`src/rtl/ir_queue_pkg.sv`:
```
// Shared LC-3b word/field types and the instruction-buffer entry layout
// used by the fetch/decode instruction queue.
package ir_queue_pkg;

    typedef logic [15:0] lc3b_word;
    typedef logic [3:0]  lc3b_opcode;
    typedef logic [2:0]  lc3b_reg;

    typedef struct packed {
        lc3b_word instr;
        lc3b_word pc;
    } lc3b_ibuf_entry;

    function automatic bit is_pow2(input int v);
        return (v > 0) && ((v & (v - 1)) == 0);
    endfunction

endpackage

```
`src/rtl/ir_queue_if.sv`:
```
// Fetch-side and decode-side signal bundle of the instruction queue.
// The queue itself uses the slave view; the fetch/decode environment uses master.
interface ir_queue_if #(parameter int DEPTH = 4);
    import ir_queue_pkg::*;

    localparam int CW = $clog2(DEPTH + 1);

    logic          in_valid;
    logic          in_ready;
    lc3b_word      in_instr;
    lc3b_word      in_pc;

    logic          out_valid;
    logic          out_ready;
    lc3b_word      out_instr;
    lc3b_word      out_pc;
    lc3b_opcode    opcode;
    lc3b_reg       dest;
    lc3b_reg       src1;
    lc3b_reg       src2;
    logic          ir5;
    logic          ir11;

    logic [CW-1:0] count;
    logic          almost_full;

    modport master (
        output in_valid, in_instr, in_pc, out_ready,
        input  in_ready, out_valid, out_instr, out_pc,
        input  opcode, dest, src1, src2, ir5, ir11, count, almost_full
    );

    modport slave (
        input  in_valid, in_instr, in_pc, out_ready,
        output in_ready, out_valid, out_instr, out_pc,
        output opcode, dest, src1, src2, ir5, ir11, count, almost_full
    );

endinterface

```
`src/rtl/ir_queue_fields.sv`:
```
// Combinational split of an LC-3b instruction word into the fields decode
// looks at first.
module ir_fields
    import ir_queue_pkg::*;
(
    input  lc3b_word   word,
    output lc3b_opcode opcode,
    output lc3b_reg    dest,
    output lc3b_reg    src1,
    output lc3b_reg    src2,
    output logic       ir5,
    output logic       ir11
);

    assign opcode = word[15:12];
    assign dest   = word[11:9];
    assign src1   = word[8:6];
    assign src2   = word[2:0];
    assign ir5    = word[5];
    assign ir11   = word[11];

    // bits 4:3 are not a field of their own in any format decode cares about
    logic unused_bits;
    assign unused_bits = ^word[4:3];

endmodule

```
`src/rtl/ir_queue.sv`:
```
// Instruction queue between fetch and decode: circular buffer of DEPTH
// {instr, pc} entries, head presented with pre-split decode fields.
module ir_queue
    import ir_queue_pkg::*;
#(
    parameter int DEPTH    = 4,
    parameter int AF_LEVEL = DEPTH - 1
) (
    input  logic       clk,
    input  logic       rst,
    input  logic       flush,
    ir_queue_if.slave  q
);

    localparam int PW = $clog2(DEPTH);
    localparam int CW = $clog2(DEPTH + 1);

    generate
        if (!is_pow2(DEPTH) || DEPTH < 2) begin : g_bad_depth
            $error("ir_queue: DEPTH must be a power of 2 and at least 2");
        end
        if (AF_LEVEL < 1 || AF_LEVEL > DEPTH) begin : g_bad_af
            $error("ir_queue: AF_LEVEL must lie in 1..DEPTH");
        end
    endgenerate

    lc3b_ibuf_entry mem [DEPTH];
    logic [PW-1:0]  wr_ptr;
    logic [PW-1:0]  rd_ptr;
    logic [CW-1:0]  count_q;
    logic           push;
    logic           pop;
    lc3b_ibuf_entry head;

    // in_ready deliberately ignores out_ready: a full queue never accepts
    assign q.in_ready    = (count_q != CW'(DEPTH));
    assign q.out_valid   = (count_q != '0);
    assign q.count       = count_q;
    assign q.almost_full = (count_q >= CW'(AF_LEVEL));

    assign push = q.in_valid & q.in_ready;
    assign pop  = q.out_valid & q.out_ready;

    always_ff @(posedge clk) begin
        if (rst || flush) begin
            wr_ptr  <= '0;
            rd_ptr  <= '0;
            count_q <= '0;
        end else begin
            if (push) begin
                wr_ptr <= wr_ptr + PW'(1);
            end
            if (pop) begin
                rd_ptr <= rd_ptr + PW'(1);
            end
            if (push && !pop) begin
                count_q <= count_q + CW'(1);
            end else if (pop && !push) begin
                count_q <= count_q - CW'(1);
            end
        end
    end

    // storage is not reset; a write under flush lands in a slot nobody counts
    always_ff @(posedge clk) begin
        if (push) begin
            mem[wr_ptr] <= '{instr: q.in_instr, pc: q.in_pc};
        end
    end

    assign head        = mem[rd_ptr];
    assign q.out_instr = q.out_valid ? head.instr : '0;
    assign q.out_pc    = q.out_valid ? head.pc    : '0;

    ir_fields u_fields (
        .word   (q.out_instr),
        .opcode (q.opcode),
        .dest   (q.dest),
        .src1   (q.src1),
        .src2   (q.src2),
        .ir5    (q.ir5),
        .ir11   (q.ir11)
    );

endmodule

```
`src/flat_wrapper.sv`:
```
// flat-port wrapper written by rule: the top's interface ports become plain ports
module ir_queue_flat import ir_queue_pkg::*;
#(
    parameter int DEPTH    = 4,
    parameter int AF_LEVEL = DEPTH - 1
)
  (clk, rst, flush, q_in_valid, q_in_instr, q_in_pc, q_out_ready, q_in_ready, q_out_valid, q_out_instr, q_out_pc, q_opcode, q_dest, q_src1, q_src2, q_ir5, q_ir11, q_count, q_almost_full);
  ir_queue_if #(.DEPTH(DEPTH)) q_i ();
  input  logic clk;
  input  logic rst;
  input  logic flush;
  input wire logic [$bits(q_i.in_valid)-1:0] q_in_valid;
  input wire logic [$bits(q_i.in_instr)-1:0] q_in_instr;
  input wire logic [$bits(q_i.in_pc)-1:0] q_in_pc;
  input wire logic [$bits(q_i.out_ready)-1:0] q_out_ready;
  output wire logic [$bits(q_i.in_ready)-1:0] q_in_ready;
  output wire logic [$bits(q_i.out_valid)-1:0] q_out_valid;
  output wire logic [$bits(q_i.out_instr)-1:0] q_out_instr;
  output wire logic [$bits(q_i.out_pc)-1:0] q_out_pc;
  output wire logic [$bits(q_i.opcode)-1:0] q_opcode;
  output wire logic [$bits(q_i.dest)-1:0] q_dest;
  output wire logic [$bits(q_i.src1)-1:0] q_src1;
  output wire logic [$bits(q_i.src2)-1:0] q_src2;
  output wire logic [$bits(q_i.ir5)-1:0] q_ir5;
  output wire logic [$bits(q_i.ir11)-1:0] q_ir11;
  output wire logic [$bits(q_i.count)-1:0] q_count;
  output wire logic [$bits(q_i.almost_full)-1:0] q_almost_full;
  assign q_i.in_valid = q_in_valid;
  assign q_i.in_instr = q_in_instr;
  assign q_i.in_pc = q_in_pc;
  assign q_i.out_ready = q_out_ready;
  assign q_in_ready = q_i.in_ready;
  assign q_out_valid = q_i.out_valid;
  assign q_out_instr = q_i.out_instr;
  assign q_out_pc = q_i.out_pc;
  assign q_opcode = q_i.opcode;
  assign q_dest = q_i.dest;
  assign q_src1 = q_i.src1;
  assign q_src2 = q_i.src2;
  assign q_ir5 = q_i.ir5;
  assign q_ir11 = q_i.ir11;
  assign q_count = q_i.count;
  assign q_almost_full = q_i.almost_full;
  ir_queue #(.DEPTH(DEPTH), .AF_LEVEL(AF_LEVEL)) u_core (.clk(clk), .rst(rst), .flush(flush), .q(q_i));
endmodule
```
`config.mk`:
```
export PLATFORM = ihp-sg13g2
export DESIGN_NAME = ir_queue_flat
export DESIGN_NICKNAME = d
export VERILOG_FILES = /design/src/rtl/ir_queue_pkg.sv /design/src/rtl/ir_queue_if.sv /design/src/rtl/ir_queue_fields.sv /design/src/rtl/ir_queue.sv /design/src/flat_wrapper.sv
export SDC_FILE = /design/constraint.sdc
export NUM_CORES = 1
export LEC_CHECK = 0
export ABC_AREA = 1
export BUFFER_PORTS_ARGS = -buffer_cell sg13g2_buf_4
export CAP_MARGIN = 20
export CORE_MARGIN = 20
export CORE_UTILIZATION = 58
export DETAILED_ROUTE_END_ITERATION = 10
export GPL_ROUTABILITY_DRIVEN = 0
export HOLD_SLACK_MARGIN = 0.02
export MAX_ROUTING_LAYER = Metal4
export PLACE_DENSITY_LB_ADDON = 0.3
export SLEW_MARGIN = 20
export SYNTH_ARGS = -nofsm -noshare
export SYNTH_HDL_FRONTEND = slang
export SYNTH_HIERARCHICAL = 1
export SYNTH_SLANG_ARGS = --single-unit
export TNS_END_PERCENT = 5
```
`constraint.sdc`:
```
create_clock -name clk -period 1.2 [get_ports clk]
set_input_delay 0.18 -clock clk [delete_from_list [all_inputs] [get_ports clk]]
set_output_delay 0.18 -clock clk [all_outputs]
set_load 0.02 [all_outputs]
```
Word level (Yosys, flattened, before mapping)
Memory sizes are Yosys's and may differ from the RTL's. A register that Yosys moved wholly into a read port is not among the register bits.
Cells that the tools add are included.
- input bits: 37
- memories kept: 1
- bits in writable memories: 128
- register bits: 7
- word-level logic and storage cells: 27
- output and inout port bits: 53
- memory list (name ; words ; width ; rd ports ; clocked after Yosys merged registers in ; wr ports ; RTL line ; text):
    u_core.mem ; 4 ; 32 ; 1 ; 1 ; 1 ; ir_queue.sv:27 ; lc3b_ibuf_entry mem [DEPTH];
- reductions and logical operators: 7
- $add $sub $neg: 4
- order comparisons: 1
- equal/unequal tests: 1
- muxes and demuxes: 8
- bitwise operators: 2
- operators with widths (operator ; number):
    $mux W16 ; 2
    $mux W3 ; 2
    $add A2 B1 Y2 const B ; 2
    $mux W2 ; 2
    $add A3 B1 Y3 const B ; 1
    $ge A3 B2 Y1 const B ; 1
    $ne A3 B3 Y1 const B ; 1
    $reduce_bool A3 Y1 ; 1
    $sub A3 B1 Y3 const B ; 1
    $and A1 B1 Y1 ; 2
    $logic_and A1 B1 Y1 ; 2
    $logic_not A1 Y1 ; 2
    $mux W1 ; 2
    $reduce_bool A2 Y1 ; 1
    $logic_or A1 B1 Y1 ; 1

Longest topological paths before layout
Gate-level depths: netlist of run 1.
- depth after elaboration: 6
- gate-level depth with buffers: 10
- gate-level depth less buffers: 8

By module
Netlist of run 1, hierarchy kept.
- by module, submodules not included (module ; instances ; cells each ; area an instance (um^2)):
    ir_queue ; 1 ; 757 ; 12136.5
    ir_fields ; 1 ; 15 ; 108.9

Worst setup path after synthesis of run 1
OpenSTA, ideal clock, no wires.
- kind: flip-flop to output port
- from: register with a tool-made name
- to: output port q_ir5
- path slack: 0.047 ns
- path buffers: 4
- data arrival time: 0.973 ns
- stages on the path, launching flop included: 9
- path through: dfrbpq_1 buf_2 inv_2 buf_2 buf_2 nand2b_1 nand3_1 a21oi_1 buf_1
- RTL lines (item ; RTL line ; text):
    to (decl) ; flat_wrapper.sv:24 ; output wire logic [$bits(q_i.ir5)-1:0] q_ir5;

==> results.toml, run 1 <==
[outcome]
outcome = "finished, violations left"
violations = "max-fanout violations, negative setup slack"

[logic_synthesis]
synth_area_sq_um = 12200
syn_inst = 772
synth_cell_types = 23
synthFlopType = "dfrbpq_1"
synth_area_leader_cell = "dfrbpq_1"
ys_warn_count = 5
syn_avg_cell_area_sq_um = 15.9
synth_top_cell_area_share_pct = 54.8
synth_area_leaders = "dfrbpq_1 (55%), o21ai_1 (12%), nand2_1 (8.4%)"
yosysSeqAreaShare_pct = 54.8
ys_ff_latch = 137

[pwr]
finalPower_mw = 14.3
irDropWorstVdd_uv = 20400
sw_frac_of_total_pct = 18.8
p_comb_share_pct = 9.3
intPower_mw = 11.6
sequentialPowerShare_pct = 50.7
power_density_nw_per_um2 = 850
power.leakage_nw = 380
p_switching_mw = 2.68
clockPowerShare_pct = 40.0

[drt]
detail_route.wl_per_cell_um = 26.1
first_pass_iters = 5
drtAntennaViolNets = 0
vias = 6412
drt-initial-drc-count = 507
drc = 0
viasPerCell = 5.85
wl_um = 28600

[worst_setup_path]
cp_common_cell = "buf_16"
critPathMaxStageDelay_ps = 210
timing.rr.end = "u_core/mem[2][6]"
endpoint = "q_out_instr[7]"
crit_arrival_ps = 1260
rr_startpoint = "u_core/q.count[2]"
crit_family = "buffers and inverters"
cp_max_fo = 6
crit_path_end_kind = "primary output"
path_depth = 8
critPathKind = "flip-flop to primary output"
ff2ff_path_depth = 6
start_kind = "flip-flop"
cp_slowest_cell = "dfrbpq_2"
regToRegSetupSlack_ps = -40
crit_buf_inv = 5
required_ps = 1020
cp_cell_sequence = "inv_8 > buf_16 > buf_16 > buf_1 > nand2b_1 > nand3_1 > a21oi_2 > buf_4"

[floorplan]
start_util_pct = 60.4
io_pins = 90
tapCellCount = 0
die_area_sq_um = 34300
die_x_um = 185
core_area_sq_um = 20300
die_h_um = 185
num_rows = 37

[layout]
area_delta_synth_final_pct = 37.0
seqCellArea_sq_um = 6720
antenna_cells = 0
fin_nets = 1126
n_fill_cell = 699
finalCoreUtilization_pct = 82.8
drive_gt1_share_pct = 22.5
multi_input_area_sq_um = 4400

[sta]
setup_tns_ps = -8020
fin_skew_ps = 7.19
tightest_slew_ps = 247
finalCritPeriodShare_pct = 120
fmax_mhz = 696
slew_violations = 0
min_period_ps = 1440
slew_headroom_pct = 90.1
fanout_violations = 1
setup_ws_ps = -237
rsz0062_at_grt = "true"
setup_violations = 51
hold_violations = 0
fin_hold_ws_ps = 47.7

[global_routing]
antenna_found_initial = 0
grt_pass1_vias = 6018
grt_use_total_pct = 13.9
grt_first_pass_wirelength_um = 39700
grt_max_degree = 17
overflow = 0

[clock_tree]
root_buffer = "buf_8"
htreeDepth = 5
cts.sinks = 137
clk_latency_ps = 370
cts_tree = "built"
clkTransAtPathRegs_ps = 30
cts.path.max_buffers = 3
ctsHoldBuffers = 0
cts_buffers = 49

[min_path]
hold_path_depth = 4
hp-class = "primary input to flip-flop"

[run]
cap_violations = 0

[placed_design]
port_buffers = 89
dp_hpwl_um = 17400
post-place-ws_ps = 57.0
-- worst min-delay path by stage --
stage / start / end / slack, ps
2_1_floorplan: u_core/mem[0][10] / u_core/mem[0][10] / 260
3_3_place_gp: u_core/mem[0][22] / u_core/mem[0][22] / 270
3_5_place_dp: u_core/mem[0][28] / u_core/mem[0][28] / 280
4_1_cts: q_in_pc[7] / u_core/mem[2][7] / 40
5_1_grt: q_in_pc[7] / u_core/mem[3][7] / 40
6_report: flush / u_core/q.count[2] / 50
-- tightest hold or removal path, cell delays in order --
cell and delay (ps):
buf_4 60, nor2_1 60, nand2_1 50, nor2b_1 30
-- flip-flops by register name, summed over array words and instances, names as in the netlist, named ones only --
register / count
u_core/mem: 128
u_core/q.count: 3
u_core/rd_ptr: 2
u_core/wr_ptr: 2
-- power by group through the flow --
stage	sequential (mW)	clock (mW)	combinational (mW)
final	7.22	5.70	1.33
after global routing	7.26	5.94	1.46
after CTS	7.20	5.66	1.22
after detailed placement	7.23	0	1.12
after global placement	7.22	0	1.08
after floorplan	7.17	0	0.790
-- timing repair --
item,4_1_cts,5_1_grt
pin swaps,24,19
gates resized for setup,77,39
gates cloned,0,0
setup endpoints to repair,47,124
setup buffers,4,3
-- per-stage QoR --
stage,instances,instance area [sq um]
6_report,1096,16800
5_1_grt,1096,16800
4_1_cts,1093,16500
3_5_place_dp,1031,14500
3_3_place_gp,1031,14500
2_1_floorplan,908,13200
-- synthesized netlist by cell type (4+ instances only) --
cell type and n:
nand3_1 38, dfrbpq_1 137, nand2_2 4, o21ai_1 160, nand2b_1 64, inv_1 72
nor2_1 7, buf_4 8, buf_8 20, a21oi_1 65, buf_1 32, nand2_1 142
buf_2 7, nor3_1 5
-- final cells by class --
class | instances | area share [%]
clock buffers | 49 | 8.97
multi-input cells | 494 | 26.2
clock inverters | 9 | 0.292
flip-flops and latches | 137 | 40.1
inverters | 73 | 2.48
tie cells | 137 | 5.93
repair buffers | 197 | 16.0
-- logic make-up (layout without fill, tap and decap cells) --
kind of cell	Yosys count	count (layout)	share of synthesized area, %
AOI/OAI and AO/OA	226	226	16.8
xor gates and xnor gates	1	1	0.119
buffers and inverters	140	328	10.5
DFF	137	137	54.8
other	1	137	0.0593
and+or+nand+nor	267	267	17.8
-- metal layers --
| metal | vias up | global-route usage [%] | wire length (um) |
|---|---|---|---|
| Metal1 | 3122 | - | - |
| Metal2 | 2939 | 26.6 | 15500 |
| Metal3 | 351 | 14.5 | 11000 |
| Metal4 | 0 | 0.357 | 2080 |
| Metal5 | - | - | 0 |
-- cell usage in the layout (no fill, tap or decap), drive strengths merged --
cell type / instances
buf: 246
o21ai: 160
nand2: 146
tiehi: 137
dfrbpq: 137
inv: 82
a21oi: 66
nand2b: 64
nand3: 38
nor2: 9
nor3: 6
nor2b: 3
xnor2: 1
and2: 1
No activity file was read; power rests on OpenSTA's default activity.
==> run 2, diff against run 1 <==
--- a/config.mk
+++ b/config.mk
@@ -17,3 +17,3 @@
 export PLACE_DENSITY_LB_ADDON = 0.3
-export SLEW_MARGIN = 20
+export SLEW_MARGIN = 15
 export SYNTH_ARGS = -nofsm -noshare
--- a/constraint.sdc
+++ b/constraint.sdc
@@ -3,2 +3,2 @@
 set_output_delay 0.18 -clock clk [all_outputs]
-set_load 0.02 [all_outputs]
+set_load 0.05 [all_outputs]
==> run 2 against run 1 <==
The flow still finishes with violations (max-fanout violations, negative setup slack). Highest routed layer unchanged. Combinational power up 9.8%. Sequential power is essentially flat. Routed wire length shrank 5.7%.
==> results.toml, run 2 (synthesis gave the netlist of run 1 again) <==
[outcome]
outcome = "finished, violations left"
violations = "max-fanout violations, negative setup slack"

[worst_setup_path]
required_ps = 1020
crit_path_end_kind = "primary output"
cp_max_fo = 7
start_kind = "flip-flop"
crit_family = "buffers and inverters"
cp_cell_sequence = "inv_8 > buf_16 > buf_1 > nand2b_1 > nand3_1 > a21oi_2 > buf_8"
cp_slowest_cell = "dfrbpq_2"
crit_arrival_ps = 1240
critPathMaxStageDelay_ps = 220
critPathKind = "flip-flop to primary output"
crit_buf_inv = 4

[clock_tree]
root_buffer = "buf_8"
cts.path.max_buffers = 3
cts_tree = "built"
cts_buffers = 49
clkTransAtPathRegs_ps = 20
cts.sinks = 137
htreeDepth = 5
clk_latency_ps = 370

[drt]
detail_route.wl_per_cell_um = 24.8
drt-initial-drc-count = 389
drtAntennaViolNets = 0
drc = 0
first_pass_iters = 5
wl_metal4_um = 1480
vias = 6059
viasPerCell = 5.58
wl_metal3_um = 10800
wl_metal2_um = 14700
wl_um = 27000

[placed_design]
port_buffers = 89
dp.cells = 1021
dp_hpwl_um = 17300

[floorplan]
num_rows = 37
die_area_sq_um = 34300
die_x_um = 185
die_h_um = 185
start_util_pct = 60.4
core_area_sq_um = 20300
tapCellCount = 0
io_pins = 90

[sta]
fin_skew_ps = 13.8
slew_headroom_pct = 92.2
fmax_mhz = 703
slew_violations = 0
tightest_slew_ps = 196
min_period_ps = 1420
hold_violations = 0
setup_ws_ps = -223
rsz0062_at_grt = "true"
setup_violations = 47
fanout_violations = 1
finalCritPeriodShare_pct = 119

[run]
cap_violations = 0

[layout]
largest_reg_flops = 128
instances_no_fill = 1086
area_delta_synth_final_pct = 38.1
mostFrequentLayoutCells = "o21ai_1 (160), nand2_1 (141), tiehi (137)"
layout_commonest_cell = "o21ai_1"
drive_gt1_share_pct = 23.5
antenna_cells = 0
top_register = "u_core/mem"
n_fill_cell = 709
fin_nets = 1116

[min_path]
hp-class = "primary input to flip-flop"

[global_routing]
grt_first_pass_wirelength_um = 41700
overflow = 0
antenna_found_initial = 0
grt_max_degree = 17
grt_use_total_pct = 14.6
grt_pass1_vias = 6203

[pwr]
power.leakage_nw = 375
finalPower_mw = 14.4
power_density_nw_per_um2 = 851
irDropWorstVdd_uv = 12200
## run 2: worst paths after layout
check | start | cells past startpoint | to | slack (ps)
worst max-delay path | flip-flop | 7 | q_out_instr[5] | -220
worst min-delay path | q_in_instr[11] | 3 | u_core/mem[3][27] | 40
worst max register to register | u_core/q.count[1] | 9 | u_core/mem[3][11] | 30
worst min register to register | u_core/mem[2][14] | 2 | u_core/mem[2][14] | 290
## run 2: layout make-up
| cell class | instances | area [sq um] | share of cell area, % |
|---|---|---|---|
| clock buffers | 49 | 1500 | 8.90 |
| clock inverters | 9 | 49.0 | 0.290 |
| inverters | 73 | 415 | 2.46 |
| multi-input cells | 494 | 4440 | 26.2 |
| flip-flops and latches | 137 | 6720 | 39.7 |
| tie cells | 137 | 994 | 5.88 |
| repair buffers | 187 | 2790 | 16.5 |
## run 2: through the flow
step / setup slack [ps] / utilization (%) / setup TNS (ps) / hold slack, ps / instance area, sq um
after CTS: -233 / 82.0 / -9450 / 29.7 / 16600
after detailed placement: 53.6 / 72.2 / 0 / 280 / 14600
after global placement: 90.1 / 72.2 / 0 / 275 / 14600
after global routing: -293 / 83.4 / -11870 / 24.7 / 16900
after floorplan: -7.24 / - / -70.1 / 265 / 13500
final: -223 / 83.4 / -8640 / 42.2 / 16900
## run 2: repair_timing
action / 4_1_cts / 5_1_grt
pin swaps: 6 / 15
cloned: 0 / 0
endpoints found under the hold margin: 0 / 1
setup buffers: 6 / 0
resized for setup: 57 / 47
hold buffers: 0 / 1
endpoints found under the setup margin: 51 / 73
## run 2: metal layers
metal   track usage (%)  share of wire [%]
Metal2             28.1                 55
Metal3             15.3                 40
Metal4            0.264                5.5
Metal5                -                  0
## run 2: report_power, final
group | internal (mW) | switching (mW) | total [mW]
registers | 6.99 | 0.228 | 7.22
logic | 0.647 | 0.815 | 1.46
clock network | 3.97 | 1.74 | 5.71
## run 2: tightest hold or removal path: cells and delay by family
| family | cells | cell delay [ps] |
|---|---|---|
| buf+inv | 2 | 130 |
| compound gates | 1 | 70 |
==> run 3, diff against run 2 <==
- REMOVE_ABC_BUFFERS: default -> 1
==> run 3 against run 2 <==
The run still ends with max-fanout violations, negative setup slack unresolved. Global-route usage increased by 0.15 points. Utilization is 1.6 points higher. Via count is 8.7% higher. Die area did not move. Largest power group unchanged. Final cell count increased by 0.28%. Non-clock buffer count rose by 3. Combinational power increased by 7%. Register-to-register slack got worse by 40 ps. Clock skew fell by 4.8 ps. Sequential cell count unchanged. Fmax shrank 5.6%. Sequential share of layout area shrank 0.74 points.
==> results.toml, run 3 (synthesis gave the netlist of run 1 again) <==
[sta]
setup_violations = 51
slew_violations = 0
tightest_slew_ps = 210
hold_violations = 0
slew_headroom_pct = 91.6
min_period_ps = 1510
finalCritPeriodShare_pct = 126
rsz0062_at_grt = "true"
fin_skew_ps = 8.97
fanout_violations = 1
setup_ws_ps = -307
fmax_mhz = 663

[drt]
drtAntennaViolNets = 0
drc = 0
wl_um = 30000
detail_route.wl_per_cell_um = 27.6
wl_metal3_um = 11500
viasPerCell = 6.05
wl_metal4_um = 3070
drt-initial-drc-count = 634
wl_metal2_um = 15500
first_pass_iters = 5
vias = 6586

[global_routing]
overflow = 0
grt_first_pass_wirelength_um = 41900
grt_max_degree = 17
grt_pass1_vias = 6150
grt_use_total_pct = 14.8
antenna_found_initial = 0

[floorplan]
die_area_sq_um = 34300
die_x_um = 185
io_pins = 90
die_h_um = 185
num_rows = 37
core_area_sq_um = 20300
start_util_pct = 60.4
tapCellCount = 0

[layout]
top_register = "u_core/mem"
seqCellArea_sq_um = 6720
n_fill_cell = 627
mostFrequentLayoutCells = "o21ai_1 (160), nand2_1 (141), tiehi (137)"
layout_commonest_cell = "o21ai_1"
finalCoreUtilization_pct = 85.0
largest_reg_flops = 128
area_delta_synth_final_pct = 40.7
fin_nets = 1119
drive_gt1_share_pct = 25.4
multi_input_area_sq_um = 4440
antenna_cells = 0

[clock_tree]
cts_tree = "built"
cts_buffers = 49
htreeDepth = 5
clkTransAtPathRegs_ps = 30
clk_latency_ps = 370
root_buffer = "buf_8"
cts.path.max_buffers = 3
cts.sinks = 137

[worst_setup_path]
cp_slowest_cell = "dfrbpq_2"
required_ps = 1020
crit_path_end_kind = "primary output"
start_kind = "flip-flop"
critPathKind = "flip-flop to primary output"
crit_arrival_ps = 1330
cp_max_fo = 8
cp_common_cell = "buf_8"
cp_cell_sequence = "inv_4 > buf_8 > buf_2 > a21oi_1 > o21ai_1 > a21oi_2 > buf_8"
critPathMaxStageDelay_ps = 210

[placed_design]
post-place-ws_ps = 44.3
port_buffers = 89
dp_hpwl_um = 16700

[pwr]
power_density_nw_per_um2 = 842
irDropWorstVdd_uv = 16600
power.leakage_nw = 377
finalPower_mw = 14.5

[outcome]
violations = "max-fanout violations, negative setup slack"
outcome = "finished, violations left"

[min_path]
hp-class = "primary input to flip-flop"

[run]
cap_violations = 0
## run 3: cell type report
cell class | count | area share (%)
clock buffer | 49 | 8.73
timing repair buffer | 190 | 18.1
clock inverter | 9 | 0.284
tie | 137 | 5.77
inverter | 73 | 2.37
sequential | 137 | 39.0
multi-input combinational | 494 | 25.8
## run 3: path summary, 6_finish.rpt
path / endpoint / slack, ps / startpoint / cells past startpoint
setup / recovery: q_ir5 / -310 / flip-flop / 7
hold / removal: u_core/mem[3][1] / 50 / q_in_pc[1] / 3
setup reg to reg: u_core/mem[0][12] / -10 / u_core/q.count[0] / 8
hold reg to reg: u_core/mem[2][3] / 290 / u_core/mem[2][3] / 2
## run 3: worst max-delay path, delay by kind of cell, from the launching register on
| kind | cells | cell delay [ps] |
|---|---|---|
| AOI/OAI and AO/OA | 3 | 370 |
| DFF | 1 | 210 |
| buffers and inverters | 4 | 390 |
## run 3: repair_timing
| action | CTS | global route |
|---|---|---|
| gates resized for setup | 123 | 63 |
| pin swaps | 16 | 18 |
| hold buffers | 0 | 0 |
| endpoints found under the setup margin | 48 | 155 |
| setup buffers | 6 | 2 |
## run 3: per-layer routing
metal | share of wire, % | global-route usage [%] | vias up
Metal5 | 0 | - | -
Metal2 | 51 | 28.8 | 3049
Metal3 | 38 | 15.1 | 431
Metal1 | - | - | 3106
Metal4 | 10 | 0.423 | 0
## run 3: stage by stage
| step | instance area (sq um) | TNS (ps) | cells | hold WS [ps] |
|---|---|---|---|---|
| 2_1_floorplan | 12300 | -136690 | 841 | 266 |
| 3_3_place_gp | 14500 | 0 | 1023 | 275 |
| 3_5_place_dp | 14500 | 0 | 1023 | 279 |
| 4_1_cts | 16900 | -8220 | 1087 | 25.8 |
| 5_1_grt | 17200 | -13420 | 1089 | 42.1 |
| 6_report | 17200 | -9210 | 1089 | 45.3 |
## run 3: where the power goes
group | total [mW] | internal (mW) | switching, mW
clock | 5.73 | 3.97 | 1.76
sequential | 7.23 | 6.99 | 0.235
combinational | 1.56 | 0.690 | 0.866
total | 14.5 | 11.7 | 2.86
